This design was run with modified .lib files in place of the original ASAP7 PDK's. Gate delays, capacitances and power were changed (see the excerpt below), so these are not the results of the original ASAP7. The PDK's .lef, .gds and wire RC files are unchanged.

## src/rtl/cmplx_alu_pkg.sv

```systemverilog
// cmplx_alu_pkg: shared op/state enums and sizing helpers for the complex ALU.
package cmplx_alu_pkg;
  typedef enum logic [1:0] {OP_ADD, OP_SUB, OP_MUL, OP_CMUL} op_e;
  typedef enum logic [2:0] {IDLE, M1, M2, M3, DONE} state_e;
  localparam int MAG_W_DEF = 4;
  function automatic int res_w(input int mag_w);
    return 2 * mag_w + 2;
  endfunction
endpackage

```

## src/rtl/cmplx_alu_seq_sm_addsub.sv

```systemverilog
// sm_addsub: combinational sign-magnitude add/subtract with normalised (never negative) zero.
module sm_addsub #(
  parameter int W = 10
) (
  input  logic [W:0] x,
  input  logic [W:0] y,
  input  logic       sub,
  output logic [W:0] z
);
  logic ys, same, xge;
  logic [W-1:0] m;
  always_comb begin
    ys = y[W] ^ sub;
    same = x[W] == ys;
    xge = x[W-1:0] >= y[W-1:0];
    m = same ? x[W-1:0] + y[W-1:0] : xge ? x[W-1:0] - y[W-1:0] : y[W-1:0] - x[W-1:0];
    z = {(m != '0) & ((same || xge) ? x[W] : ys), m};
  end
endmodule

```

## src/rtl/cmplx_alu_seq.sv

```systemverilog
// cmplx_alu_seq: handshaked sign-magnitude complex ALU, 3-multiply schedule on one multiplier.
// Defining CMPLX_ALU_ZFLAG_EN adds the registered out_zero flag.
module cmplx_alu_seq
  import cmplx_alu_pkg::*;
#(
  parameter int MAG_W = MAG_W_DEF,
  parameter int RES_W = res_w(MAG_W)
) (
  input  logic             clk,
  input  logic             rst,
  input  logic             in_valid,
  output logic             in_ready,
  input  logic [1:0]       op,
  input  logic [MAG_W:0]   a_re,
  input  logic [MAG_W:0]   a_im,
  input  logic [MAG_W:0]   b_re,
  input  logic [MAG_W:0]   b_im,
  output logic             out_valid,
  input  logic             out_ready,
  output logic [RES_W:0]   res_re,
  output logic [RES_W:0]   res_im
`ifdef CMPLX_ALU_ZFLAG_EN
  ,
  output logic             out_zero
`endif
);
  state_e st, nxt;
  logic [MAG_W:0] a, b, c, d, mul_x;
  logic [RES_W:0] k1, k2, prod, pre_x, pre_y, pre_z, re_x, re_y, re_z, im_x, im_y, im_z;
  logic [RES_W-1:0] prod_m;
  logic pre_sub, re_sub, im_sub, accept, wr;
  function automatic logic [MAG_W:0] nz(input logic [MAG_W:0] v);
    return {v[MAG_W] & |v[MAG_W-1:0], v[MAG_W-1:0]};
  endfunction
  function automatic logic [RES_W:0] ext(input logic [MAG_W:0] v);
    return {v[MAG_W] & |v[MAG_W-1:0], {(RES_W-MAG_W){1'b0}}, v[MAG_W-1:0]};
  endfunction
  assign in_ready = st == IDLE;
  assign out_valid = st == DONE;
  assign accept = in_valid && st == IDLE;
  assign wr = (accept && !op[1]) || st == M3;
  // M1: c*(a+b), M2: a*(d-c), M3: b*(c+d); the pre-adder feeds the shared multiplier
  always_comb begin
    nxt = st == IDLE ? (in_valid ? (op[1] ? M1 : DONE) : IDLE) :
          st == M1 ? M2 : st == M2 ? M3 : st == M3 ? DONE :
          (st == DONE && !out_ready) ? DONE : IDLE;
    pre_x = st == M1 ? ext(a) : st == M2 ? ext(d) : ext(c);
    pre_y = st == M1 ? ext(b) : st == M2 ? ext(c) : ext(d);
    pre_sub = st == M2;
    mul_x = st == M1 ? c : st == M2 ? a : b;
    re_x = st == M3 ? k1 : ext(a_re);
    re_y = st == M3 ? prod : ext(b_re);
    re_sub = st == M3 || op == OP_SUB;
    im_x = st == M3 ? k1 : ext(a_im);
    im_y = st == M3 ? k2 : ext(b_im);
    im_sub = st != M3 && op == OP_SUB;
  end
  assign prod_m = {{(RES_W-MAG_W){1'b0}}, mul_x[MAG_W-1:0]} * pre_z[RES_W-1:0];
  assign prod = {(mul_x[MAG_W] ^ pre_z[RES_W]) & |prod_m, prod_m};
  sm_addsub #(.W(RES_W)) u_pre (.x(pre_x), .y(pre_y), .sub(pre_sub), .z(pre_z));
  sm_addsub #(.W(RES_W)) u_re  (.x(re_x),  .y(re_y),  .sub(re_sub),  .z(re_z));
  sm_addsub #(.W(RES_W)) u_im  (.x(im_x),  .y(im_y),  .sub(im_sub),  .z(im_z));
  always_ff @(posedge clk) st <= rst ? IDLE : nxt;
  // conjugation folds into the captured sign of d
  always_ff @(posedge clk) begin
    if (accept) begin
      a <= nz(a_re);
      b <= nz(a_im);
      c <= nz(b_re);
      d <= {(b_im[MAG_W] ^ (op == OP_CMUL)) & |b_im[MAG_W-1:0], b_im[MAG_W-1:0]};
    end
    if (st == M1) k1 <= prod;
    if (st == M2) k2 <= prod;
  end
  always_ff @(posedge clk)
    if (rst) begin
      res_re <= '0;
      res_im <= '0;
    end else if (wr) begin
      res_re <= re_z;
      res_im <= im_z;
    end
`ifdef CMPLX_ALU_ZFLAG_EN
  always_ff @(posedge clk)
    if (rst) out_zero <= 1'b0;
    else if (wr) out_zero <= re_z[RES_W-1:0] == '0 && im_z[RES_W-1:0] == '0;
`endif
endmodule
```

## config.mk

```make
export PLATFORM = asap7
export DESIGN_NAME = cmplx_alu_seq
export DESIGN_NICKNAME = d
export VERILOG_FILES = /design/src/rtl/cmplx_alu_pkg.sv /design/src/rtl/cmplx_alu_seq_sm_addsub.sv /design/src/rtl/cmplx_alu_seq.sv
export SDC_FILE = /design/constraint.sdc
export NUM_CORES = 1
export LEC_CHECK = 0
export BC_NLDM_LIB_FILES = /design/modified/asap7sc7p5t_AO_RVT_FF_nldm_211120.lib /design/modified/asap7sc7p5t_INVBUF_RVT_FF_nldm_220122.lib /design/modified/asap7sc7p5t_OA_RVT_FF_nldm_211120.lib /design/modified/asap7sc7p5t_SIMPLE_RVT_FF_nldm_211120.lib /design/modified/asap7sc7p5t_SEQ_RVT_FF_nldm_220123.lib
export BUFFER_PORTS_ARGS = -buffer_cell BUFx2_ASAP7_75t_R
export CORE_UTILIZATION = 30
export CORNER = BC
export CTS_CLUSTER_DIAMETER = 30
export DETAILED_ROUTE_END_ITERATION = 7
export HOLD_SLACK_MARGIN = 5.0
export PLACE_DENSITY = 0.52
export SETUP_SLACK_MARGIN = 2.0
export SLEW_MARGIN = 15
export SYNTH_ARGS = -nofsm -noshare
export SYNTH_HDL_FRONTEND = slang
export SYNTH_SLANG_ARGS = --single-unit
```

## constraint.sdc

```tcl
# times in ps, capacitances in fF
create_clock -name clk -period 2510 [get_ports clk]
set_input_delay 0 -clock clk [delete_from_list [all_inputs] [get_ports clk]]
set_output_delay 0 -clock clk [all_outputs]
set_load 10 [all_outputs]
```

## asap7_excerpts/config.mk

```make
# From asap7/config.mk (excerpt)
# A value set with ?= is a default, which the design's own settings replace.
export DONT_USE_CELLS          = *x1p*_ASAP7* *xp*_ASAP7*
export DONT_USE_CELLS          += SDF* ICG*
export IO_PLACER_H             ?= M4
export IO_PLACER_V             ?= M5
export MIN_ROUTING_LAYER       ?= M2
export MIN_CLK_ROUTING_LAYER   ?= M4
export MAX_ROUTING_LAYER       ?= M7
```

## asap7_excerpts/tech.lef

```lef
# From asap7/lef/asap7_tech_1x_201209.lef (excerpt)
LAYER M2
  TYPE ROUTING ;
  DIRECTION HORIZONTAL ;
  WIDTH 0.018 ;
  PITCH 0.045 0.036 ;
END M2
LAYER M3
  TYPE ROUTING ;
  DIRECTION VERTICAL ;
  PITCH 0.036 ;
  WIDTH 0.018 ;
END M3
LAYER M4
  TYPE ROUTING ;
  DIRECTION HORIZONTAL ;
  PITCH 0.048 ;
  WIDTH 0.024 ;
END M4
LAYER M5
  TYPE ROUTING ;
  DIRECTION VERTICAL ;
  PITCH 0.048 ;
  WIDTH 0.024 ;
END M5
LAYER M6
  TYPE ROUTING ;
  DIRECTION HORIZONTAL ;
  PITCH 0.064 ;
  WIDTH 0.032 ;
END M6
LAYER M7
  TYPE ROUTING ;
  DIRECTION VERTICAL ;
  PITCH 0.064 ;
  WIDTH 0.032 ;
  TYPE ROUTING ;
  DIRECTION VERTICAL ;
END M7
# From asap7/lef/asap7sc7p5t_28_R_1x_220121a.lef (excerpt)
SITE asap7sc7p5t
  CLASS CORE ;
  SIZE 0.054 BY 0.270 ;
END asap7sc7p5t
```

## asap7_excerpts/setRC.tcl

```tcl
# From asap7/setRC.tcl (excerpt)
# kohm/um and fF/um, for estimates until the routed wires are extracted.
set_layer_rc -layer M2 -resistance 4.62311E-02 -capacitance 1.84542E-01
set_layer_rc -layer M3 -resistance 3.63251E-02 -capacitance 1.53955E-01
set_layer_rc -layer M4 -resistance 2.03083E-02 -capacitance 1.89434E-01
set_layer_rc -layer M5 -resistance 1.93005E-02 -capacitance 1.71593E-01
set_layer_rc -layer M6 -resistance 1.18619E-02 -capacitance 1.76146E-01
set_layer_rc -layer M7 -resistance 1.25311E-02 -capacitance 1.47030E-01
set_wire_rc -signal -resistance 3.23151E-02 -capacitance 1.73323E-01
set_wire_rc -clock -resistance 5.13971E-02 -capacitance 1.44549E-01
```

## asap7_excerpts/modified/cells.lib

```liberty
/* modified .lib (not the original values) */
/* An excerpt, not the whole library; the values are the modified ones that the flow read. It holds,
   for a selection of cell families, the type with the most instances after synthesis of run 1. It
   also covers part of the worst setup path after synthesis of run 1. Delay tables are given for
   some arcs of that path, cut to the rows and columns near its slews and loads. Of an arc's
   conditions, only those that set its delay on the path are kept. The other tables are samples, cut
   to their first index points. All files have the units and conditions of the first. Everything
   else is left out. */
/* /design/modified/asap7sc7p5t_AO_RVT_FF_nldm_211120.lib (modified) */
library (asap7sc7p5t_AO_RVT_FF_nldm_211120) {
  delay_model : table_lookup;
  capacitive_load_unit (1,ff);
  leakage_power_unit : "1pW";
  time_unit : "1ps";
  voltage_unit : "1V";
  nom_voltage : 0.77;
  lu_table_template (delay_template_7x7_x1) {
    variable_1 : input_net_transition;
    variable_2 : total_output_net_capacitance;
  }
  power_lut_template (power_template_7x7_x1) {
    variable_1 : input_transition_time;
    variable_2 : total_output_net_capacitance;
  }
  cell (AO21x1_ASAP7_75t_R) {
    area : 0.08748;
    leakage_power () {
      value : 74.6337;
    }
    pin (Y) {
      direction : output;
      function : "(A1 * A2) + (B)";
      internal_power () {
        related_pin : "B";
        when : "(!A1 * !A2)";
        rise_power (power_template_7x7_x1) {
          index_1 ("5, 10");
          index_2 ("0.72, 1.44, 2.88");
          values ( \
            "0.0610359, 0.0639073, 0.0663974", \
            "0.0581052, 0.060468, 0.0630454" \
          );
        }
      }
    }
    pin (A1) {
      direction : input;
      capacitance : 0.78121;
    }
    pin (A2) {
      direction : input;
      capacitance : 0.799058;
    }
    pin (B) {
      direction : input;
      capacitance : 0.799423;
    }
  }
  cell (AO32x1_ASAP7_75t_R) {
    area : 0.11664;
    pin (Y) {
      direction : output;
      function : "(A1 * A2 * A3) + (B1 * B2)";
      timing () {
        related_pin : "B1";
        timing_sense : positive_unate;
        timing_type : combinational;
        when : "(A1 * A2 * !A3 * B2)";
        cell_fall (delay_template_7x7_x1) {
          index_1 ("5, 10, 20");
          index_2 ("0.72, 1.44");
          values ( \
            "22.2699, 24.9252", \
            "23.692, 26.3759", \
            "27.0634, 29.7441" \
          );
        }
      }
    }
    pin (A1) {
      direction : input;
      capacitance : 0.700476;
    }
    pin (A2) {
      direction : input;
      capacitance : 0.591869;
    }
    pin (A3) {
      direction : input;
      capacitance : 0.651984;
    }
    pin (B1) {
      direction : input;
      capacitance : 0.612245;
    }
    pin (B2) {
      direction : input;
      capacitance : 0.558292;
    }
  }
}
/* /design/modified/asap7sc7p5t_INVBUF_RVT_FF_nldm_220122.lib (modified) */
library (asap7sc7p5t_INVBUF_RVT_FF_nldm_211120) {
  lu_table_template (delay_template_7x7_x1) {
    variable_1 : input_net_transition;
    variable_2 : total_output_net_capacitance;
  }
  cell (BUFx12f_ASAP7_75t_R) {
    area : 0.26244;
    pin (Y) {
      direction : output;
      function : "A";
      timing () {
        related_pin : "A";
        timing_sense : positive_unate;
        timing_type : combinational;
        cell_rise (delay_template_7x7_x1) {
          index_1 ("20, 40");
          index_2 ("5.76, 11.52, 23.04");
          values ( \
            "12.9382, 14.4771, 17.1222", \
            "15.7344, 17.2989, 19.9886" \
          );
        }
      }
    }
    pin (A) {
      direction : input;
      capacitance : 3.17414;
    }
  }
  cell (BUFx2_ASAP7_75t_R) {
    area : 0.0729;
    leakage_power () {
      value : 78.2807;
    }
    pin (Y) {
      direction : output;
      function : "A";
    }
    pin (A) {
      direction : input;
      capacitance : 0.703991;
    }
  }
  cell (INVx1_ASAP7_75t_R) {
    area : 0.04374;
    leakage_power () {
      value : 35.5517;
    }
    pin (Y) {
      direction : output;
      function : "!A";
    }
    pin (A) {
      direction : input;
      capacitance : 0.881994;
    }
  }
  cell (INVx2_ASAP7_75t_R) {
    area : 0.05832;
    pin (Y) {
      direction : output;
      function : "!A";
      timing () {
        related_pin : "A";
        timing_sense : negative_unate;
        timing_type : combinational;
        cell_fall (delay_template_7x7_x1) {
          index_1 ("5, 10, 20, 40");
          index_2 ("2.88, 5.76, 11.52");
          values ( \
            "5.95624, 9.20554, 15.6579", \
            "7.39225, 10.7103, 17.1784", \
            "9.45182, 13.585, 20.1699", \
            "12.1227, 17.6413, 25.9051" \
          );
        }
      }
    }
    pin (A) {
      direction : input;
      capacitance : 1.70338;
    }
  }
}
/* /design/modified/asap7sc7p5t_OA_RVT_FF_nldm_211120.lib (modified) */
library (asap7sc7p5t_OA_RVT_FF_nldm_211120) {
  lu_table_template (delay_template_7x7_x1) {
    variable_1 : input_net_transition;
    variable_2 : total_output_net_capacitance;
  }
  power_lut_template (power_template_7x7_x1) {
    variable_1 : input_transition_time;
    variable_2 : total_output_net_capacitance;
  }
  cell (OA21x2_ASAP7_75t_R) {
    area : 0.10206;
    leakage_power () {
      value : 127.864;
    }
    pin (Y) {
      direction : output;
      function : "(A1 * B) + (A2 * B)";
      timing () {
        related_pin : "A2";
        timing_sense : positive_unate;
        timing_type : combinational;
        cell_rise (delay_template_7x7_x1) {
          index_1 ("20, 40");
          index_2 ("1.44, 2.88, 5.76");
          values ( \
            "19.8984, 22.5067, 27.0059", \
            "23.7401, 26.4165, 30.9861" \
          );
        }
      }
      internal_power () {
        related_pin : "B";
        when : "(!A1 * A2)";
        rise_power (power_template_7x7_x1) {
          index_1 ("5, 10, 20");
          index_2 ("1.44, 2.88");
          values ( \
            "0.163614, 0.171186", \
            "0.159168, 0.166237", \
            "0.155584, 0.160643" \
          );
        }
      }
    }
    pin (A1) {
      direction : input;
      capacitance : 0.624541;
    }
    pin (A2) {
      direction : input;
      capacitance : 0.654975;
    }
    pin (B) {
      direction : input;
      capacitance : 0.642684;
    }
  }
}
/* /design/modified/asap7sc7p5t_SIMPLE_RVT_FF_nldm_211120.lib (modified) */
library (asap7sc7p5t_SIMPLE_RVT_FF_nldm_250407) {
  lu_table_template (delay_template_7x7) {
    variable_1 : input_net_transition;
    variable_2 : total_output_net_capacitance;
  }
  cell (AND2x2_ASAP7_75t_R) {
    area : 0.08748;
    cell_leakage_power : 82.2506;
    leakage_power () {
      value : 82.2506;
    }
    pin (Y) {
      direction : output;
      function : "(A * B)";
    }
    pin (A) {
      direction : input;
      capacitance : 0.582493;
    }
    pin (B) {
      direction : input;
      capacitance : 0.594321;
    }
  }
  cell (AND5x1_ASAP7_75t_R) {
    area : 0.11664;
    pin (Y) {
      direction : output;
      function : "(A * B * C * D * E)";
      timing () {
        related_pin : "B";
        timing_sense : positive_unate;
        timing_type : combinational;
        cell_rise (delay_template_7x7) {
          index_1 ("10, 20");
          index_2 ("5.76, 11.52");
          values ( \
            "47.2865, 65.4365", \
            "49.558, 67.7232" \
          );
        }
      }
    }
    pin (A) {
      direction : input;
      capacitance : 0.582754;
    }
    pin (B) {
      direction : input;
      capacitance : 0.53667;
    }
    pin (C) {
      direction : input;
      capacitance : 0.535215;
    }
    pin (D) {
      direction : input;
      capacitance : 0.534883;
    }
    pin (E) {
      direction : input;
      capacitance : 0.577217;
    }
  }
  cell (FAx1_ASAP7_75t_R) {
    area : 0.20412;
    pin (CON) {
      direction : output;
      function : "(!A * !B) + (!A * !CI) + (!B * !CI)";
      timing () {
        related_pin : "A";
        timing_sense : negative_unate;
        timing_type : combinational;
        when : "(B * !CI)";
        cell_rise (delay_template_7x7) {
          index_1 ("10, 20");
          index_2 ("1.44, 2.88");
          values ( \
            "25.7186, 35.7671", \
            "29.0381, 39.1119" \
          );
        }
      }
    }
    pin (SN) {
      direction : output;
      function : "(A * B * !CI) + (A * !B * CI) + (!A * B * CI) + (!A * !B * !CI)";
    }
    pin (A) {
      direction : input;
      capacitance : 2.45194;
    }
    pin (B) {
      direction : input;
      capacitance : 2.69038;
    }
    pin (CI) {
      direction : input;
      capacitance : 1.98155;
    }
  }
  cell (MAJx2_ASAP7_75t_R) {
    area : 0.13122;
    cell_leakage_power : 156.212;
    leakage_power () {
      value : 156.212;
    }
    pin (Y) {
      direction : output;
      function : "(A * B) + (A * C) + (B * C)";
    }
    pin (A) {
      direction : input;
      capacitance : 0.792107;
    }
    pin (B) {
      direction : input;
      capacitance : 1.50084;
    }
    pin (C) {
      direction : input;
      capacitance : 1.29247;
    }
  }
  cell (NAND2x1_ASAP7_75t_R) {
    area : 0.08748;
    cell_leakage_power : 99.311;
    leakage_power () {
      value : 99.311;
    }
    pin (Y) {
      direction : output;
      function : "(!A) + (!B)";
    }
    pin (A) {
      direction : input;
      capacitance : 0.938713;
    }
    pin (B) {
      direction : input;
      capacitance : 0.940078;
    }
  }
  cell (NAND2x2_ASAP7_75t_R) {
    area : 0.1458;
    pin (Y) {
      direction : output;
      function : "(!A) + (!B)";
      timing () {
        related_pin : "B";
        timing_sense : negative_unate;
        timing_type : combinational;
        cell_rise (delay_template_7x7) {
          index_1 ("20, 40");
          index_2 ("5.76, 11.52");
          values ( \
            "14.6311, 21.1932", \
            "19.2766, 26.9678" \
          );
        }
      }
    }
    pin (A) {
      direction : input;
      capacitance : 1.82621;
    }
    pin (B) {
      direction : input;
      capacitance : 1.93293;
    }
  }
  cell (NOR2x1_ASAP7_75t_R) {
    area : 0.08748;
    cell_leakage_power : 49.5427;
    leakage_power () {
      value : 49.5427;
    }
    pin (Y) {
      direction : output;
      function : "(!A * !B)";
      timing () {
        related_pin : "A";
        timing_sense : negative_unate;
        timing_type : combinational;
        cell_rise (delay_template_7x7) {
          index_1 ("5, 10");
          index_2 ("0.72, 1.44, 2.88");
          values ( \
            "7.61952, 9.74092, 13.8901", \
            "8.98815, 11.1773, 15.3472" \
          );
        }
      }
    }
    pin (A) {
      direction : input;
      capacitance : 1.00228;
    }
    pin (B) {
      direction : input;
      capacitance : 1.01585;
    }
  }
  cell (OR3x1_ASAP7_75t_R) {
    area : 0.08748;
    cell_leakage_power : 88.0961;
    leakage_power () {
      value : 88.0961;
    }
    pin (Y) {
      direction : output;
      function : "(A) + (B) + (C)";
    }
    pin (A) {
      direction : input;
      capacitance : 0.830193;
    }
    pin (B) {
      direction : input;
      capacitance : 0.778747;
    }
    pin (C) {
      direction : input;
      capacitance : 0.82076;
    }
  }
  cell (OR5x1_ASAP7_75t_R) {
    area : 0.11664;
    pin (Y) {
      direction : output;
      function : "(A) + (B) + (C) + (D) + (E)";
      timing () {
        related_pin : "C";
        timing_sense : positive_unate;
        timing_type : combinational;
        cell_fall (delay_template_7x7) {
          index_1 ("5, 10, 20");
          index_2 ("0.72, 1.44, 2.88");
          values ( \
            "27.3555, 30.2812, 35.0238", \
            "28.2251, 31.1491, 35.8886", \
            "29.8762, 32.7976, 37.535" \
          );
        }
      }
    }
    pin (A) {
      direction : input;
      capacitance : 0.720522;
    }
    pin (B) {
      direction : input;
      capacitance : 0.663547;
    }
    pin (C) {
      direction : input;
      capacitance : 0.661002;
    }
    pin (D) {
      direction : input;
      capacitance : 0.661518;
    }
    pin (E) {
      direction : input;
      capacitance : 0.713294;
    }
  }
  cell (XNOR2x2_ASAP7_75t_R) {
    area : 0.16038;
    cell_leakage_power : 174.432;
    leakage_power () {
      value : 174.432;
    }
    pin (Y) {
      direction : output;
      function : "(A * B) + (!A * !B)";
      timing () {
        related_pin : "A";
        timing_sense : negative_unate;
        timing_type : combinational;
        when : "!B";
        cell_fall (delay_template_7x7) {
          index_1 ("20, 40");
          index_2 ("2.88, 5.76, 11.52");
          values ( \
            "24.947, 28.387, 34.3547", \
            "27.5727, 31.0063, 36.9828" \
          );
        }
      }
    }
    pin (A) {
      direction : input;
      capacitance : 1.08224;
    }
    pin (B) {
      direction : input;
      capacitance : 1.01434;
    }
  }
}
/* /design/modified/asap7sc7p5t_SEQ_RVT_FF_nldm_220123.lib (modified) */
library (asap7sc7p5t_SEQ_RVT_FF_nldm_220123) {
  lu_table_template (delay_template_7x7) {
    variable_1 : input_net_transition;
    variable_2 : total_output_net_capacitance;
  }
  power_lut_template (passive_power_template_7x1) {
    variable_1 : input_transition_time;
  }
  cell (DFFHQNx1_ASAP7_75t_R) {
    area : 0.2916;
    leakage_power () {
      value : 128.093;
    }
    pin (QN) {
      direction : output;
      function : "IQN";
      timing () {
        related_pin : "CLK";
        timing_sense : non_unate;
        timing_type : rising_edge;
        cell_rise (delay_template_7x7) {
          index_1 ("5, 10");
          index_2 ("2.88, 5.76");
          values ( \
            "49.7635, 60.4299", \
            "51.5645, 62.2549" \
          );
        }
      }
    }
    pin (CLK) {
      direction : input;
      capacitance : 0.50113;
      internal_power () {
        when : "(!D * !QN)";
        fall_power (passive_power_template_7x1) {
          index_1 ("5, 10, 20");
          values ( \
            "0.613148, 0.608199, 0.603794" \
          );
        }
      }
    }
    pin (D) {
      direction : input;
      capacitance : 0.596496;
    }
    ff (IQN,IQNN) {
      clocked_on : "CLK";
      next_state : "!D";
    }
  }
}
```

The following results are with the modified .lib, not the original.
; Use of the excerpt's cells after synthesis of run 1
[synth_cell_usage]
columns = lib_cell, count, area_um2
row1 = AO21x1, 90, 7.873
row2 = INVx1, 89, 3.893
row3 = OA21x2, 79, 8.063
row4 = NAND2x1, 68, 5.949
row5 = AND2x2, 66, 5.774
row6 = DFFHQNx1, 65, 18.954
row7 = NOR2x1, 51, 4.461
row8 = BUFx2, 49, 3.572
row9 = OR3x1, 46, 4.024
row10 = XNOR2x2, 32, 5.132
row11 = MAJx2, 26, 3.412
row12 = AO32x1, 18, 2.100
row13 = FAx1, 9, 1.837
row14 = AND5x1, 6, 0.700
row15 = OR5x1, 5, 0.583
row16 = INVx2, 3, 0.175
row17 = NAND2x2, 2, 0.292
row18 = BUFx12f, 1, 0.262
row19 = other types (28), 319, 41.947
row20 = all cells, 1024, 119.002

; Cell delays on the worst setup path before layout of run 1
; No wires, ideal clock.
[synth_path_start]
path_kind = register to register
launch_clk_at_ps = 0.0
[synth_arcs]
columns = lib_cell, pins, edge_in_out, input_transition_ps, fanout, load_fF, arc_delay_ps
row1 = DFFHQNx1, CLK to QN, rise to rise, 0.0, 1, 3.17, 49.0
row2 = BUFx12f, A to Y, rise to rise, 32.2, 10, 13.71, 16.7
row3 = INVx2, A to Y, rise to fall, 10.1, 6, 4.51, 9.3
row4 = OR3x1, B to Y, fall to fall, 12.5, 6, 5.65, 32.0
row5 = NAND2x2, B to Y, fall to rise, 29.8, 10, 8.77, 20.6
row6 = OA21x2, A2 to Y, rise to rise, 27.6, 1, 0.70, 20.0
row7 = BUFx2, A to Y, rise to rise, 7.3, 5, 7.37, 18.1
row8 = INVx1, A to Y, rise to fall, 20.2, 1, 2.45, 12.6
row9 = FAx1, A to CON, fall to rise, 15.8, 3, 2.46, 34.8
row10 = INVx1, A to Y, rise to fall, 58.8, 4, 3.12, 21.1
row11 = MAJx2, A to Y, fall to fall, 26.7, 4, 3.92, 39.0
row12 = OA21x2, A2 to Y, fall to fall, 20.4, 3, 2.11, 23.2
row13 = [... 12 more ...], -, -, -, -, -, -
row14 = AO21x1, B to Y, rise to rise, 13.4, 7, 5.27, 27.2
row15 = XNOR2x2, A to Y, rise to fall, 37.1, 6, 5.33, 30.1
row16 = INVx1, A to Y, fall to rise, 15.0, 2, 1.34, 9.4
row17 = AND5x1, B to Y, rise to rise, 11.6, 1, 0.64, 31.5
row18 = OA21x2, B to Y, rise to rise, 13.6, 3, 2.38, 20.0
row19 = OA211x2, C to Y, rise to rise, 11.9, 2, 1.86, 22.7
row20 = AOI221x1, C to Y, rise to fall, 12.4, 8, 6.68, 34.3
row21 = AO221x1, A1 to Y, fall to fall, 77.6, 1, 0.68, 31.8
row22 = AND4x1, A to Y, fall to fall, 10.4, 2, 1.39, 15.9
row23 = OR4x1, D to Y, fall to fall, 10.8, 1, 0.66, 24.1
row24 = OR5x1, C to Y, fall to fall, 8.8, 1, 0.61, 27.6
row25 = AO32x1, B1 to Y, fall to fall, 9.9, 1, 0.59, 23.2
[synth_capture]
t_arrival_ps = 893.1
required_ps = 2498.1
path_slack_ps = 1605.0

The following results are with the modified .lib, not the original.
==> run summary, run 1 <==
DR WL/cell: 2.40 microns
TritonCTS Buffers: 9
RePlAce Congestion: 0.580
Fin crit share: 48.4%
M4 Track Usage GR: 1.92%
CTS clock-pin slew for the worst setup and hold paths: 14 ps
Vias per cell: 7.79
Worst Setup Start Kind: flip-flop
Fin crit period: 1215 ps
Max_slew headroom: 20.5%
Leakage: 85.4 nW
Die Y: 21.9 microns
Status: completed
Unrepaired setup endpoints after global routing: false
Synth Area per Inst: 0.116 sq um
Top cell by count, worst path: INVx1
Via count: 9,798
Total Wirelength: 3.02 mm
Synth top area cells: DFFHQNx1 16%, OA21x2 6.8%, AO21x1 6.6%
Fmax: 823 MHz
Peak per-stage delay on the critical path: 171 ps
Cell Pwr Density: 3280 mW/mm^2
Synth top area share: 15.9%
Vias in the first global route: 8,709
Critical path buffer and inverter count: 4
Peak supply drop: 1250 uV
Adder-Cell Fraction of Synth Area: 4.41%
Worst-margin pin slew: 255 ps
Die area: 480 sq um
Post-DP Area: 122 sq um
Hold Crit Class: in -> reg
IO Pins: 50
CTS tree: done
I/O Buffers: 49
CP Data Arrival Time: 1254 ps
XOR/XNOR share of the synthesized area: 5.93%
CTS max path bufs: 2
Fin Clk Skew: 2.88 ps
DR pass1 iterations: 4
Cell Area, Synth: 119 sq um
#FFs+latches synth: 65
Die Wd: 21.9 microns
Yosys warnings: 1
Setup TNS: 0 ps
Slowest-stage cell, CP: FAx1
Total global-route track usage: 7.51%
Max Slew Vio Count: 0
Setup slack, reg-to-reg: 1295 ps
Register area share after synthesis: 15.9%
TritonCTS Sinks: 65
Antenna fix cells: 0
Worst skew pair latency: 41 ps
Top Family by Delay on Critical Path: simple AND/OR/NAND/NOR gates
Async SR Flop Fraction: 0%
# H-tree levels: 3
Critical path capture point type: flip-flop
Fillcell total: 1,969
Area leader, netlist: DFFHQNx1
Main combinational cell family by area after synthesis: compound AO/OA/AOI/OAI gates
Row count: 73
Area grow syn2layout: 8.65%
Top FF cell, synth: DFFHQNx1
Setup Viol. Count Final: 0
Layout cell share with drive strength beyond 1: 40.8%
Worst-path maximum fanout: 24
M3 usage: 15.1%
Commonest non-fill, non-tap cell in the layout: BUFx2
Initial DRC Count: 233
Nets: 1,142
Initial Util: 30.4%
DRC Markers: 0
Hold Violations, Final: 0
Number of library cell types mapped by synthesis: 46
Global-route wire length before repair: 4.64 mm
M2 Track Usage GR: 18.3%
Max Cap Viol: 0
Final Instance Area: 129 sq um
Core footprint: 392 sq um
Root Buffer: BUFx4
Post-synthesis compound-gate area fraction: 36.6%
Gr busiest metal: M2
Largest net degree at the start of global routing: 54
Syn_nets: 1,059
CP required: 2549 ps
HPWL Detailed: 2.39 mm
Post-synthesis simple-gate area fraction: 29.6%
Cells after synthesis: 1,024
Total gr overflow: 0
Most frequent cells in the layout: 128 x BUFx2, 93 x INVx1, 90 x AO21x1
Post-route ant nets: 0
Worst Setup Path Type: reg -> reg
==> where the power goes <==
group	switching, mW	total [mW]	internal [mW]
registers	0.0181	0.0684	0.0503
logic	0.218	0.333	0.114
clock network	0.0150	0.0232	0.00823
total	0.251	0.424	0.173
==> worst reg2reg max path, stage delays in order (launching register included) <==
cell      delay [ps]
DFFHQNx1         111
INVx2             56
OR3x1             83
NAND2x2           44
OA21x2            36
INVx1             15
FAx1              37
INVx1             23
MAJx2             41
OA21x2            25
OA211x2           36
OR4x2             38
AO21x1            35
FAx1             171
XNOR2x2           36
INVx1             12
NOR3x1            16
AO221x1           31
XOR2x2            25
OR4x1             34
NOR3x1            19
AOI211x1         118
OR3x1             53
AO221x1           23
AND4x1            17
OR4x1             25
OR5x1             28
AO32x1            23
==> cells by family (layout without fill, tap and decap cells) <==
family	count (synthesis)	count (layout)
AND/OR/NAND/NOR	372	372
flip-flops	65	65
XOR/XNOR	44	44
buffers and inverters	151	238
AO/OA/AOI/OAI	357	357
adder cells (fa/ha/maj)	35	35
==> synth_stat cells (all sizes together), types with 26 or more instances <==
library cell	n
MAJ	26
XNOR2	32
AND2	67
AND3	39
BUF	58
NAND2	70
OA21	79
OR3	46
NOR2	51
AO21	90
INV	93
DFFHQN	65
==> registers in the layout, summed over array words and instances (netlist names) <==
name    count
res_re     11
res_im     11
a           5
c           5
k1         10
b           5
k2         10
d           5
st          3
==> path summary, 6_finish.rpt <==
check	startpoint	endpoint	depth (start not counted)
worst max register to register	st[1]	res_re[10]	27
worst min-delay path	a_re[1]	a[1]	5
worst max-delay path	st[1]	res_re[10]	27
worst min register to register	k2[0]	k2[0]	2
==> per-layer routing <==
metal	routed length, microns	vias to the layer above
M1	-	3868
M3	1490	408
M2	1300	5481
M5	38	0
M6	0	0
M4	202	41
M7	0	-
==> repair_timing <==
item	4_1_cts	5_1_grt
hold endpoints to repair	28	0
setup buffers	0	0
resized for setup	0	0
hold buffers	79	0
endpoints found under the setup margin	0	0
==> area by class of cell <==
type | instances | area, sq um | share of cell area [%]
Clock buffer | 10 | 1.06 | 0.823
Clock inverter | 5 | 0.233 | 0.180
Inverter | 93 | 4.14 | 3.20
Multi-Input combinational cell | 808 | 91.1 | 70.5
Sequential cell | 65 | 19.0 | 14.7
Tap cell | 146 | 4.26 | 3.29
Timing Repair Buffer | 130 | 9.51 | 7.35
==> through the flow <==
| step | instances | hold slack, ps | setup slack, ps | power [mW] | utilization, % |
|---|---|---|---|---|---|
| after floorplan | 1024 | 3.18 | 1605 | 0.365 | - |
| after global placement | 1163 | 15.7 | 1313 | 0.397 | 31.2 |
| after detailed placement | 1163 | 16.1 | 1301 | 0.398 | 31.2 |
| after CTS | 1257 | 5.08 | 1308 | 0.425 | 33.0 |
| after global routing | 1257 | 5.73 | 1259 | 0.442 | 33.0 |
| final | 1257 | 6.43 | 1295 | 0.424 | 33.0 |
No activity file was read; power rests on OpenSTA's default activity.
==> run 2, diff against run 1 <==
==> constraint.sdc (replaced) <==
# times in ps, capacitances in fF
create_clock -name clk -period 1185 [get_ports clk]
set_input_delay 0 -clock clk [delete_from_list [all_inputs] [get_ports clk]]
set_output_delay 0 -clock clk [all_outputs]
set_load 10 [all_outputs]
The following results are with the modified .lib, not the original.
==> run 2 against run 1 <==
  * Clock power up 130%
  * Hold slack better by 0.71 ps
  * Wire length up 1.8%
  * Critical path depth up 3
  * Core utilization up 0.23 points
  * Fmax up 17%
  * Sequential cell count unchanged
  * First-iteration DRC count up 20%
  * Die area unchanged
  * Sequential share of layout area down 0.10 points
  * Critical endpoint unchanged
  * Largest cell class unchanged
==> run summary, run 2 (synthesized netlist as in run 1, its figures left out) <==
Status: completed (unchanged)
Fin crit period: 1039 ps (was 1215 ps)
Critical path capture point type: flip-flop (unchanged)
Row count: 73 (unchanged)
HPWL Detailed: 2.42 mm (was 2.39 mm)
RePlAce Congestion: 0.585 (was 0.580)
Area grow syn2layout: 9.41% (was 8.65%)
Fmax: 962 MHz (was 823 MHz)
Layout cell share with drive strength beyond 1: 41.7% (was 40.8%)
Postcts setup bufs: 0 (unchanged)
Nets: 1,151 (was 1,142)
Slowest-stage cell, CP: DFFHQNx1 (was FAx1)
CTS max path bufs: 2 (unchanged)
Hold Crit Class: in -> reg (unchanged)
I/O Buffers: 49 (unchanged)
IO Pins: 50 (unchanged)
Worst-margin pin slew: 186 ps (was 255 ps)
Peak per-stage delay on the critical path: 92 ps (was 171 ps)
CP required: 1224 ps (was 2549 ps)
Worst skew pair latency: 41 ps (about the same)
Post-route insts no fill: 1,267 (was 1,257)
Setup Viol. Count Final: 0 (unchanged)
Total Wirelength: 3.08 mm (was 3.02 mm)
Commonest non-fill, non-tap cell in the layout: BUFx2 (unchanged)
Fillcell total: 1,879 (was 1,969)
Cell Pwr Density: 6980 mW/mm^2 (was 3280 mW/mm^2)
Max Slew Vio Count: 0 (unchanged)
Initial Util: 30.4% (unchanged)
Via count: 9,891 (was 9,798)
CTS clock-pin slew for the worst setup and hold paths: 14 ps (about the same)
Largest net degree at the start of global routing: 38 (was 54)
Setup TNS: 0 ps (unchanged)
Max Cap Viol: 0 (unchanged)
Top cell by count, worst path: INVx1 (unchanged)
Root Buffer: BUFx4 (unchanged)
DR pass1 iterations: 4 (unchanged)
Die area: 480 sq um (unchanged)
Vias in the first global route: 8,816 (was 8,709)
Worst Setup Path Type: reg -> reg (unchanged)
Placed Cells: 1,168 (was 1,163)
Total gr overflow: 0 (unchanged)
Antenna fix cells: 0 (unchanged)
Hold Violations, Final: 0 (unchanged)
Die Wd: 21.9 microns (unchanged)
Fin Clk Skew: 2.79 ps (was 2.88 ps)
Vias per cell: 7.81 (was 7.79)
Die Y: 21.9 microns (unchanged)
TritonCTS Sinks: 65 (unchanged)
Most frequent cells in the layout: 134 x BUFx2, 90 x AO21x1, 89 x INVx1 (was 128 x BUFx2, 93 x INVx1, 90 x AO21x1)
Initial DRC Count: 280 (was 233)
Worst-path maximum fanout: 17 (was 24)
CTS tree: done (unchanged)
Peak supply drop: 2280 uV (was 1250 uV)
Fin crit share: 87.7% (was 48.4%)
# H-tree levels: 3 (unchanged)
Core footprint: 392 sq um (unchanged)
Worst Setup Start Kind: flip-flop (unchanged)
Unrepaired setup endpoints after global routing: false (unchanged)
DRC Markers: 0 (unchanged)
Post-route ant nets: 0 (unchanged)
Total global-route track usage: 7.71% (was 7.51%)
Global-route wire length before repair: 4.73 mm (was 4.64 mm)
Max_slew headroom: 41.9% (was 20.5%)
Largest registers: res_im x11, res_re x11 (unchanged)
Leakage: 86.2 nW (was 85.4 nW)
DR WL/cell: 2.43 microns (was 2.40 microns)
TritonCTS Buffers: 9 (unchanged)
CP Data Arrival Time: 1078 ps (was 1254 ps)
-- run 2: cell count changes in the layout (fill, tap and decap cells not counted), sizes merged --
cell	previous run	this run
BUF	140	151
INV	98	97
-- run 2: stage by stage --
step                      power [mW]  setup slack [ps]  area [sq um]  hold WS (ps)  util (%)
after floorplan                0.774               280           119          3.18         -
after global placement         0.846               161           123          16.0      31.3
after detailed placement       0.848               148           123          16.4      31.3
after CTS                      0.910               155           130          5.13      33.2
after global routing           0.948               114           130          7.11      33.2
final                          0.909               146           130          7.14      33.2
-- run 2: final timing paths --
kind	startpoint	to	slack (ps)	cells past startpoint
min reg2reg	k1[1]	k1[1]	50	2
max	st[0]	res_re[10]	146	30
min	a_re[3]	a[3]	7	5
max reg2reg	st[0]	res_re[10]	146	30
-- run 2: critical path, delay by kind of cell, from the launching register on --
| family | cells | cell delay, ps |
|---|---|---|
| buffers and inverters | 6 | 184 |
| flip-flops | 1 | 92 |
| adder cells (fa/ha/maj) | 5 | 221 |
| AO/OA/AOI/OAI | 9 | 282 |
| AND/OR/NAND/NOR | 10 | 243 |
-- run 2: power breakdown --
group	internal (mW)	switching [mW]
combinational	0.243	0.468
sequential	0.106	0.0374
clock	0.0194	0.0345
-- run 2: cell type report --
| class | instances | area (sq um) | share of cell area (%) |
|---|---|---|---|
| inverter | 93 | 4.14 | 3.18 |
| clock buffer | 12 | 1.21 | 0.929 |
| sequential | 65 | 19.0 | 14.6 |
| tap | 146 | 4.26 | 3.27 |
| timing repair buffer | 139 | 10.2 | 7.86 |
| multi-input combinational | 808 | 91.1 | 70.0 |
| clock inverter | 4 | 0.262 | 0.202 |
-- run 2: routing by layer --
metal  global-route usage, %  routed length, microns
M2                      19.3                    1350
M7                         0                       0
M5                      1.07                      39
M6                         0                       0
M4                      1.47                     185
M3                      15.4                    1510
-- run 2: timing repair --
| item | in CTS | in global routing |
|---|---|---|
| endpoints found under the hold margin | 28 | 0 |
| hold buffers | 83 | 0 |
| endpoints found under the setup margin | 0 | 0 |
| gates resized for setup | 0 | 0 |
==> run 3, diff against run 2 <==
--- a/config.mk
+++ b/config.mk
@@ -9,6 +9,7 @@
 export BUFFER_PORTS_ARGS = -buffer_cell BUFx2_ASAP7_75t_R
 export CORE_UTILIZATION = 30
 export CORNER = BC
+export CTS_BUF_LIST = BUFx8_ASAP7_75t_R
 export CTS_CLUSTER_DIAMETER = 30
 export DETAILED_ROUTE_END_ITERATION = 7
 export HOLD_SLACK_MARGIN = 5.0
The following results are with the modified .lib, not the original.
==> run 3 against run 2 <==
  * Register-to-register slack about the same
  * Via count is essentially flat
  * Total power grew 1.0%
  * First-iteration DRC count fell by 8.2%
  * Wire length barely moved
  * Sequential power barely moved
  * Core utilization down 0.28 points
  * Non-clock buffer count decreased by 22
  * Clock-buffer cell count fell by 3
  * Sequential cell count unchanged
  * Fmax is essentially flat
  * Final area is 0.84% lower
  * Critical path type unchanged
  * Critical endpoint unchanged
  * Largest power group unchanged
==> run summary, run 3 (synthesized netlist as in run 1, its figures left out) <==
Die Y: 21.9 microns (unchanged)
Slowest-stage cell, CP: DFFHQNx1 (unchanged)
Global-route wire length before repair: 4.71 mm (was 4.73 mm)
Max Cap Viol: 0 (unchanged)
DR pass1 iterations: 4 (unchanged)
Setup TNS: 0 ps (unchanged)
Leakage: 85.8 nW (was 86.2 nW)
Total gr overflow: 0 (unchanged)
Layout cell share with drive strength beyond 1: 40.3% (was 41.7%)
Fin crit share: 87.6% (was 87.7%)
RePlAce Congestion: 0.585 (unchanged)
Max Slew Vio Count: 0 (unchanged)
Critical path capture point type: flip-flop (unchanged)
Die area: 480 sq um (unchanged)
Nets: 1,129 (was 1,151)
Placed Cells: 1,168 (unchanged)
WL M2: 1.34 mm (was 1.35 mm)
Initial DRC Count: 257 (was 280)
Worst skew pair latency: 36 ps (was 41 ps)
Die Wd: 21.9 microns (unchanged)
Postcts setup bufs: 0 (unchanged)
Vias in the first global route: 8,725 (was 8,816)
Final Power: 0.919 mW (was 0.909 mW)
Top cell by count, worst path: INVx1 (unchanged)
Fin crit period: 1039 ps (about the same)
Root Buffer: BUFx8 (was BUFx4)
Worst Setup Path Type: reg -> reg (unchanged)
Hold Crit Class: in -> reg (unchanged)
IO Pins: 50 (unchanged)
TritonCTS Sinks: 65 (unchanged)
Total Wirelength: 3.08 mm (about the same)
CP Data Arrival Time: 1071 ps (was 1078 ps)
Max_slew headroom: 41.1% (was 41.9%)
DRC Markers: 0 (unchanged)
Area grow syn2layout: 8.49% (was 9.41%)
WL M4: 195 microns (was 185 microns)
Core footprint: 392 sq um (unchanged)
Vias per cell: 7.94 (was 7.81)
CTS clock-pin slew for the worst setup and hold paths: 10 ps (was 14 ps)
Fin Clk Skew: 2.61 ps (was 2.79 ps)
Via count: 9,887 (was 9,891)
R2r endpoint: res_re[10] (unchanged)
Setup Viol. Count Final: 0 (unchanged)
Most frequent cells in the layout: 110 x BUFx2, 91 x INVx1, 90 x AO21x1 (was 134 x BUFx2, 90 x AO21x1, 89 x INVx1)
Peak supply drop: 2290 uV (was 2280 uV)
Fillcell total: 1,880 (was 1,879)
Unrepaired setup endpoints after global routing: false (unchanged)
CTS tree: done (unchanged)
Cell Pwr Density: 7120 mW/mm^2 (was 6980 mW/mm^2)
Peak per-stage delay on the critical path: 91 ps (was 92 ps)
FF-to-FF path depth: 30 (unchanged)
Sequential group share of total power: 15.7% (was 15.8%)
Post-CTS Hold Fix Bufs: 61 (was 83)
Finished Core Util: 33.0% (was 33.2%)
Row count: 73 (unchanged)
Largest net degree at the start of global routing: 38 (unchanged)
Status: completed (unchanged)
Post-route ant nets: 0 (unchanged)
DR WL/cell: 2.47 microns (was 2.43 microns)
Fmax: 963 MHz (was 962 MHz)
CTS max path bufs: 2 (unchanged)
Setup slack, reg-to-reg: 146 ps (about the same)
Gate power share: 77.2% (was 78.3%)
Pint: 0.378 mW (was 0.369 mW)
Total global-route track usage: 7.67% (was 7.71%)
Switching pwr: 0.541 mW (was 0.540 mW)
Critical path origin: st[0] (unchanged)
HPWL Detailed: 2.42 mm (unchanged)
Clock power share: 7.1% (was 5.9%)
CP required: 1217 ps (was 1224 ps)
Critical path destination: res_re[10] (unchanged)
# H-tree levels: 3 (unchanged)
Commonest non-fill, non-tap cell in the layout: BUFx2 (unchanged)
Gates resized, CTS repair: 0 (unchanged)
Initial Util: 30.4% (unchanged)
FF-to-FF Start: st[0] (unchanged)
Worst-margin pin slew: 188 ps (was 186 ps)
Worst-path maximum fanout: 17 (unchanged)
Wire length on M3: 1.51 mm (unchanged)
Worst Setup Start Kind: flip-flop (unchanged)
Largest registers: res_im x11, res_re x11 (unchanged)
Sw frac: 58.9% (was 59.4%)
Hold Violations, Final: 0 (unchanged)
Post-route insts no fill: 1,245 (was 1,267)
TritonCTS Buffers: 9 (unchanged)
I/O Buffers: 49 (unchanged)
Antenna fix cells: 0 (unchanged)
[run 3: cell count changes in the layout (fill, tap and decap cells not counted), sizes merged]
cell / delta
BUF: -25
INV: +3
[run 3: power groups by stage]
stage          sequential (mW)  combinational, mW  clock [mW]
6_report                 0.144              0.709      0.0653
5_1_grt                  0.146              0.742      0.0691
4_1_cts                  0.144              0.709      0.0664
3_5_place_dp             0.146              0.702           0
3_3_place_gp             0.146              0.700           0
2_1_floorplan            0.130              0.643           0
[run 3: critical path, delay by kind of cell (launching register included)]
family / cells / cell delay (ps)
compound gates: 9 / 282
fa+ha+maj: 5 / 221
buf+inv: 6 / 183
flops: 1 / 91
simple gates: 10 / 242
[run 3: layout make-up]
type / instances / area (sq um) / share of cell area [%]
multi-input combinational: 808 / 91.1 / 70.6
timing repair buffer: 117 / 8.63 / 6.69
tap: 146 / 4.26 / 3.30
clock inverter: 7 / 0.408 / 0.316
sequential: 65 / 19.0 / 14.7
inverter: 93 / 4.14 / 3.21
clock buffer: 9 / 1.57 / 1.22
[run 3: worst min path at each step]
stage | from | slack, ps | depth (start not counted) | endpoint
after floorplan | a_re[2] | 3 | 1 | a[2]
after global placement | rst | 16 | 2 | res_im[2]
after detailed placement | rst | 16 | 2 | res_im[2]
after CTS | b_re[4] | 6 | 4 | c[4]
after global routing | b_re[4] | 7 | 4 | c[4]
final | b_re[4] | 8 | 4 | c[4]
[run 3: stage by stage]
stage	hold WS, ps	setup WS (ps)	instance area [sq um]
floorplan	3.18	280	119
global placement	16.0	161	123
detailed placement	16.4	148	123
CTS	5.92	156	129
global route	6.77	114	129
finish	7.59	146	129
[run 3: layer usage]
| layer | part of all wire (%) | GRT usage (%) |
|---|---|---|
| M3 | 49 | 15.3 |
| M4 | 6.3 | 1.49 |
| M5 | 1.3 | 1.07 |
| M2 | 43 | 19.2 |
| M7 | 0 | 0 |
| M6 | 0 | 0 |
